--- src/rtl/fetch_pc_unit_if.sv ---
// Fetch-side bus of the PC generator: hazard controller inputs, the I-cache
// valid strobe, and the fetch address / redirect status driven back out.
interface fetch_pc_unit_if #(
  parameter int ADDR_WIDTH = 32
);
  logic                  stall;
  logic                  load_pc_we;
  logic [ADDR_WIDTH-1:0] load_pc_new_pc;
  logic                  ic_valid;
  logic [ADDR_WIDTH-1:0] fetch_pc;
  logic                  redirect_pending;

  // Hazard controller / I-cache side
  modport master (
    output stall,
    output load_pc_we,
    output load_pc_new_pc,
    output ic_valid,
    input  fetch_pc,
    input  redirect_pending
  );

  // PC generator side
  modport slave (
    input  stall,
    input  load_pc_we,
    input  load_pc_new_pc,
    input  ic_valid,
    output fetch_pc,
    output redirect_pending
  );
endinterface

--- src/rtl/fetch_pc_unit.sv ---
// Fetch-stage PC generator. Sequences the fetch PC (+4 / redirect / hold),
// parks a redirect that arrives during a stall so it is never lost, and keeps
// saturating fetch, redirect and stall-cycle counters.
module fetch_pc_unit #(
  parameter int                  ADDR_WIDTH = 32,
  parameter logic [ADDR_WIDTH-1:0] RESET_PC = '0,
  parameter int                  CNT_WIDTH  = 32
) (
  input  logic                 clk,
  input  logic                 rst,
  fetch_pc_unit_if.slave       bus,
  output logic [CNT_WIDTH-1:0] perf_fetched,
  output logic [CNT_WIDTH-1:0] perf_redirects,
  output logic [CNT_WIDTH-1:0] perf_stall_cycles
);

  typedef enum logic {RUN, PEND} state_e;

  state_e                state_q, state_d;
  logic [ADDR_WIDTH-1:0] pc_q, pc_d;
  logic [ADDR_WIDTH-1:0] pend_pc, pend_d;

  // Counters stick at all-ones instead of wrapping back to zero.
  function automatic logic [CNT_WIDTH-1:0] sat_inc(input logic [CNT_WIDTH-1:0] v);
    return (&v) ? v : v + CNT_WIDTH'(1);
  endfunction

  // Next-state / next-PC selection; a fresh redirect always beats a parked one.
  always_comb begin
    state_d = state_q;
    pc_d    = pc_q;
    pend_d  = pend_pc;
    if (bus.load_pc_we && !bus.stall) begin
      pc_d    = bus.load_pc_new_pc;
      state_d = RUN;
    end else if (bus.load_pc_we && bus.stall) begin
      pend_d  = bus.load_pc_new_pc;
      state_d = PEND;
    end else if (!bus.stall && state_q == PEND) begin
      // The parked target is on fetch_pc now and is consumed this cycle.
      pc_d    = pend_pc + ADDR_WIDTH'(4);
      state_d = RUN;
    end else if (!bus.stall) begin
      pc_d    = pc_q + ADDR_WIDTH'(4);
    end
  end

  // PC, parked target and FSM state registers.
  always_ff @(posedge clk) begin
    if (rst) begin
      state_q <= RUN;
      pc_q    <= RESET_PC;
      pend_pc <= '0;
    end else begin
      state_q <= state_d;
      pc_q    <= pc_d;
      pend_pc <= pend_d;
    end
  end

  // Saturating activity counters.
  always_ff @(posedge clk) begin
    if (rst) begin
      perf_fetched      <= '0;
      perf_redirects    <= '0;
      perf_stall_cycles <= '0;
    end else begin
      if (!bus.stall && bus.ic_valid) perf_fetched <= sat_inc(perf_fetched);
      if (bus.load_pc_we)             perf_redirects <= sat_inc(perf_redirects);
      if (bus.stall)                  perf_stall_cycles <= sat_inc(perf_stall_cycles);
    end
  end

  // Muxing from registers only, so the I-cache sees a parked target at once
  // without any path from the live inputs.
  assign bus.fetch_pc         = (state_q == PEND) ? pend_pc : pc_q;
  assign bus.redirect_pending = (state_q == PEND);

endmodule

--- src/flat_wrapper.sv ---
// flat-port wrapper written by rule: the top's interface ports become plain ports
module fetch_pc_unit_flat 
#(
  parameter int                  ADDR_WIDTH = 32,
  parameter logic [ADDR_WIDTH-1:0] RESET_PC = '0,
  parameter int                  CNT_WIDTH  = 32
)
  (clk, rst, perf_fetched, perf_redirects, perf_stall_cycles, bus_stall, bus_load_pc_we, bus_load_pc_new_pc, bus_ic_valid, bus_fetch_pc, bus_redirect_pending);
  fetch_pc_unit_if #(.ADDR_WIDTH(ADDR_WIDTH)) bus_i ();
  input  logic clk;
  input  logic rst;
  output logic [CNT_WIDTH-1:0] perf_fetched;
  output logic [CNT_WIDTH-1:0] perf_redirects;
  output logic [CNT_WIDTH-1:0] perf_stall_cycles;
  input wire logic [$bits(bus_i.stall)-1:0] bus_stall;
  input wire logic [$bits(bus_i.load_pc_we)-1:0] bus_load_pc_we;
  input wire logic [$bits(bus_i.load_pc_new_pc)-1:0] bus_load_pc_new_pc;
  input wire logic [$bits(bus_i.ic_valid)-1:0] bus_ic_valid;
  output wire logic [$bits(bus_i.fetch_pc)-1:0] bus_fetch_pc;
  output wire logic [$bits(bus_i.redirect_pending)-1:0] bus_redirect_pending;
  assign bus_i.stall = bus_stall;
  assign bus_i.load_pc_we = bus_load_pc_we;
  assign bus_i.load_pc_new_pc = bus_load_pc_new_pc;
  assign bus_i.ic_valid = bus_ic_valid;
  assign bus_fetch_pc = bus_i.fetch_pc;
  assign bus_redirect_pending = bus_i.redirect_pending;
  fetch_pc_unit #(.ADDR_WIDTH(ADDR_WIDTH), .RESET_PC(RESET_PC), .CNT_WIDTH(CNT_WIDTH)) u_core (.clk(clk), .rst(rst), .bus(bus_i), .perf_fetched(perf_fetched), .perf_redirects(perf_redirects), .perf_stall_cycles(perf_stall_cycles));
endmodule
--- config.mk ---
export PLATFORM = ihp-sg13g2
export DESIGN_NAME = fetch_pc_unit_flat
export DESIGN_NICKNAME = d
export VERILOG_FILES = /design/src/rtl/fetch_pc_unit_if.sv /design/src/rtl/fetch_pc_unit.sv /design/src/flat_wrapper.sv
export SDC_FILE = /design/constraint.sdc
export NUM_CORES = 1
export LEC_CHECK = 0
export ABC_AREA = 1
export CORE_MARGIN = 24
export CORE_UTILIZATION = 33
export CTS_CLUSTER_SIZE = 6
export DETAILED_ROUTE_END_ITERATION = 16
export DONT_BUFFER_PORTS = 1
export GPL_ROUTABILITY_DRIVEN = 0
export GPL_TIMING_DRIVEN = 0
export PLACE_DENSITY = 0.59
export SETUP_SLACK_MARGIN = 0.4
export SYNTH_ARGS = -nofsm -noshare
export SYNTH_HDL_FRONTEND = slang
export SYNTH_SLANG_ARGS = --single-unit
--- constraint.sdc ---
create_clock -name clk -period 2.82 [get_ports clk]
set_clock_uncertainty 0.15 [all_clocks]
set_input_delay 0.141 -clock clk [delete_from_list [all_inputs] [get_ports clk]]
set_output_delay 0.141 -clock clk [all_outputs]
set_load 0.02 [all_outputs]
# Word level (Yosys, flattened, before mapping)
# Index checks and enable logic that the tools add are counted.
word_totals:
  ff_bits: 161
  in_bits: 37
  out_inout_bits: 129
  elab_cells: 39
classes:
  addsub: 5
  n_eq_ne: 2
  n_mux: 7
  bitwise: 4
  n_reduce_logical: 15
op_table:
  columns: ["cell", "count"]
  rows:
  - ["$mux W32", 5]
  - ["$add A32 B1 Y32 const B", 3]
  - ["$reduce_and A32 Y1", 3]
  - ["$add A32 B3 Y32 const B", 2]
  - ["$reduce_and A2 Y1", 5]
  - ["$logic_and A1 B1 Y1", 4]
  - ["$not A1 Y1", 4]
  - ["$ne A3 B1 Y1 const B", 1]
  - ["$mux W1", 2]
  - ["$ne A2 B1 Y1 const B", 1]
  - ["$reduce_bool A2 Y1", 1]
  - ["$reduce_or A2 Y1", 1]
  - ["$logic_not A1 Y1", 1]

# Logic depth before layout (Yosys ltp)
depth:
  ltp_word: 5
  mapped_depth: 27
  depth_no_buf: 26

# Least setup slack after synthesis
# Ideal clock, no wire load.
synth_timing:
  path_kind: "reg-to-reg"
  from: "register u_core.perf_stall_cycles[0]"
  to: "register u_core.perf_stall_cycles[11]"
  setup_ns: 0.126
  t_arrival_ns: 2.589
  t_required_ns: 2.544
  path_slack_ns: -0.045
  stages_incl_launch_ff: 28
  path_buffers: 2
  period_less_slack_ns: 2.865
  path_cell_list: "dfrbpq_1 nand2_1 nor2_1 nand2_1 nor2_2 nand2_1 nor2_1 nand2_1 nor2_2 nand2_1 nor2_1 nand2_1 nor2_2 nand2_1 nor2_1 nand2_1 nor2_2 nand2_1 nor2_1 nand4_1 nor3_1 and2_1 nand2_1 nand2_1 buf_8 buf_4 nand2_1 a21oi_1"
synth_between:
  elab_chain_cells: 3
  elab_cells_between_ends: 4
synth_lines:
  columns: ["item", "line_no", "rtl"]
  rows:
  - ["start, declared", "fetch_pc_unit.sv:14", "output logic [CNT_WIDTH-1:0] perf_stall_cycles"]
  - ["start signal, assigned", "fetch_pc_unit.sv:70", "if (bus.stall) perf_stall_cycles <= sat_inc(perf_stall_cycles);"]
  - ["parallel branches: the longest is 3 deep, another holds $add A32 B1 Y32", null, null]
# Parallel ways; which one is timed is not known.
# A chain may end at the register's enable or synchronous reset.

# Final worst setup path
layout_timing:
  from: "register u_core.perf_stall_cycles[0]"
  to: "register u_core.perf_stall_cycles[3]"
# Same word-level chain as after synthesis.

==> impl_metrics.tcl <==
set metrics [dict create \
    clk_latency_ps 370 \
    path_class "flop to flop" \
    core_area_mm2 0.05074 \
    nNetsFinal 2147 \
    wl_metal2_mm 29.43 \
    antenna_found_initial 0 \
    p_leak_uw 1.684 \
    cts_root_buf "buf_8" \
    yosysTopAreaCellShare_pct 46.14 \
    startpoint_type "flop" \
    tns_ps -20910 \
    vdd_drop_max_mv 5.953 \
    max_cap_viol_count 0 \
    hp-class "primary input to flop" \
    r2r_cells 40 \
    clock-sinks 161 \
    grt.overflow.total 0 \
    p_seq_share_pct 51.4 \
    dr_total_vias 11870 \
    io-pin-count 166 \
    synth_cell_type_count 32 \
    finalHoldViolCount 0 \
    grt_max_degree 17 \
    slew_headroom_pct 84.22 \
    combinationalPowerShare_pct 8.2 \
    die_h_um 275.6 \
    min_period_ps 3461 \
    wl_metal3_mm 23.81 \
    vias_per_cell 5.614 \
    cts_buffers 49 \
    slowest_delay_ps 240 \
    cts.path.max_buffers 3 \
    syn_area_mm2 0.01709 \
    swShare_pct 19.06 \
    fin_cells 2114 \
    clkPwrFrac_pct 40.4 \
    cts_max_level 5 \
    synth-seq-cells 161 \
    p_switching_uw 1198 \
    start_util_pct 33.69 \
    place_inst 1478 \
    synth.top_cells.by_area "dfrbpq_1 (46%), nand2_1 (11%), a21oi_1 (8.3%), o21ai_1 (8.0%), inv_1 (5.2%)" \
    grt_pass1_vias 11040 \
    failed_checks "fanout limit, setup timing" \
    crit_required_ps 2910 \
    syn_avg_cell_area_um2 13.66 \
    wl_per_cell_um 27.96 \
    dp_hpwl_mm 35.56 \
    tightest_slew_ps 395.6 \
    yosysSeqAreaShare_pct 46.14 \
    drv_slew 0 \
    die_x_um 275.6 \
    synth_largest_area_cell "dfrbpq_1" \
    cpMostUsedCell "buf_1" \
    ant_nets 0 \
    p_int_uw 5088 \
    grt_usage_pct 9.591 \
    cts_tree "built" \
    n_antenna_cell 0 \
    status "complete, but fails checks" \
    n_tap_cell 0 \
    period_share_pct 122.7 \
    clk_pin_slew_worst_paths_ps 30 \
    cp.arrival_ps 3550 \
    fillers 2700 \
    row_count 59 \
    ys_warn_count 1 \
    drv_fanout 1 \
    drt_iter0_markers 895 \
    dieArea_mm2 0.07595 \
    design_power_total_uw 6288 \
    port_buffers 0 \
    ys.flop_type "dfrbpq_1" \
    power_density_mw_per_mm2 230.1 \
    dr.pass1.iters 4 \
    netlist_instances 1251 \
    grt_setup_unrepaired "yes" \
    drive_above_1_share_pct 23.75 \
    crit_slowest_cell "dfrbpq_2" \
    drt_wl_total_mm 59.10 \
    syn2layout_area_growth_pct 59.87 \
    wl_metal4_mm 5.855 \
    setup_viol 103 \
    grt_pass1_wl_mm 83.27 \
    whs_path_depth 4 \
    fmaxAchievable_ghz 0.2890 \
    worst_slack_ps -640.8 \
    end_kind "flop" \
    cp_max_fo 5 \
    drc 0 \
]
==> critical path: cells and delay by family, from the launching register on <==
kind,cells,cell delay (ps)
buffers and inverters,35,2440
DFF,1,240
xor gates and xnor gates,1,130
AOI/OAI and AO/OA,1,80
and+or+nand+nor,3,270
==> cell usage after synthesis, types with 5 or more instances <==
| cell type | number |
|---|---|
| a21oi_1 | 157 |
| nor3_2 | 11 |
| nand2_1 | 264 |
| buf_1 | 50 |
| o21ai_1 | 151 |
| a221oi_1 | 5 |
| buf_8 | 7 |
| nor2b_1 | 8 |
| nor2_2 | 6 |
| nor3_1 | 6 |
| nand4_1 | 16 |
| nand3_1 | 57 |
| xnor2_1 | 33 |
| buf_2 | 9 |
| nor2_1 | 82 |
| inv_1 | 164 |
| nand2_2 | 10 |
| xor2_1 | 17 |
| nand2b_1 | 8 |
| dfrbpq_1 | 161 |
==> layout by cell type (no fill, tap or decap), types with 3 or more instances in the layout <==
cell type        n
a21o_1           3
a21oi_1        103
a21oi_2         54
a221oi_1         5
and2_1           3
buf_1          469
buf_16          38
buf_2          148
buf_4            8
buf_8           74
dfrbpq_1       150
dfrbpq_2        11
dlygate4sd3_1   35
inv_1          158
inv_2            8
nand2_1        175
nand2_2         99
nand2b_1         8
nand3_1         57
nand4_1         16
nor2_1          52
nor2_2          36
nor2b_1          6
nor3_2          15
nor4_2           5
o21ai_1        151
or2_1            4
tiehi          161
xnor2_1         33
xor2_1          17
==> worst paths after layout <==
kind / endpoint / start / slack [ps]
max reg2reg: u_core.perf_stall_cycles[3] / u_core.perf_stall_cycles[0] / -640
min: u_core.pc_q[16] / bus_stall / 40
max: u_core.perf_stall_cycles[3] / u_core.perf_stall_cycles[0] / -640
min reg2reg: u_core.pc_q[15] / u_core.pc_q[15] / 140
==> sequential cells by signal, indices dropped and copies added (netlist names) <==
name,flops
u_core.pend_pc,32
u_core.perf_redirects,32
u_core.perf_stall_cycles,32
u_core.perf_fetched,32
u_core.bus.redirect_pending,1
u_core.pc_q,32
==> routing by layer <==
metal	track usage, %	part of all wire, %
Metal3	14.19	40
Metal4	1.574	9.9
Metal5	0	0.0068
Metal2	23.76	50
==> cell families (layout without fill, tap and decap cells) <==
group	Yosys count	after routing	share of synthesized area, %
compound gates	317	317	17.06
other cells	1	161	0.04246
mux	1	1	0.1061
buf+inv	237	940	9.256
flops	161	161	46.14
simple gates	484	484	23.15
xor+xnor	50	50	4.246
==> through the flow <==
stage	setup slack, ps	util [%]	hold WS, ps	cell area, um2
floorplan	50.18	-	102.6	18650
global placement	-546.0	36.75	124.4	18650
detailed placement	-1141	37.71	127.5	19130
CTS	-45.86	51.31	3.309	26030
global route	-814.3	53.85	32.84	27330
finish	-640.8	53.85	38.47	27330
==> cell type report <==
class                   instances  area (um2)  area share (%)
plain buffers                  70       934.4           3.419
clock buffers                  54        1540           5.637
clock inverters                 1       5.443         0.01992
inverters                     167       941.7           3.446
multi-input cells             852        8401           30.74
flip-flops and latches        161        7907           28.94
tie cells                     161        1168           4.276
repair buffers                648        6428           23.52
==> power by group through the flow <==
stage	clock network, uW	logic (uW)	registers [uW]
4_1_cts	2560	480	3240
5_1_grt	2670	565	3240
3_5_place_dp	0	370	3260
2_1_floorplan	0	256	3240
3_3_place_gp	0	343	3260
6_report	2540	515	3230
==> timing repair <==
| action | CTS | global route |
|---|---|---|
| endpoints found under the hold margin | 71 | 0 |
| endpoints found under the setup margin | 113 | 117 |
| hold buffers | 35 | 0 |
| pin swaps | 96 | 68 |
| gates cloned | 0 | 0 |
| gates resized for setup | 187 | 232 |
| setup buffers | 492 | 54 |
Power figures use the tool's default switching activity.
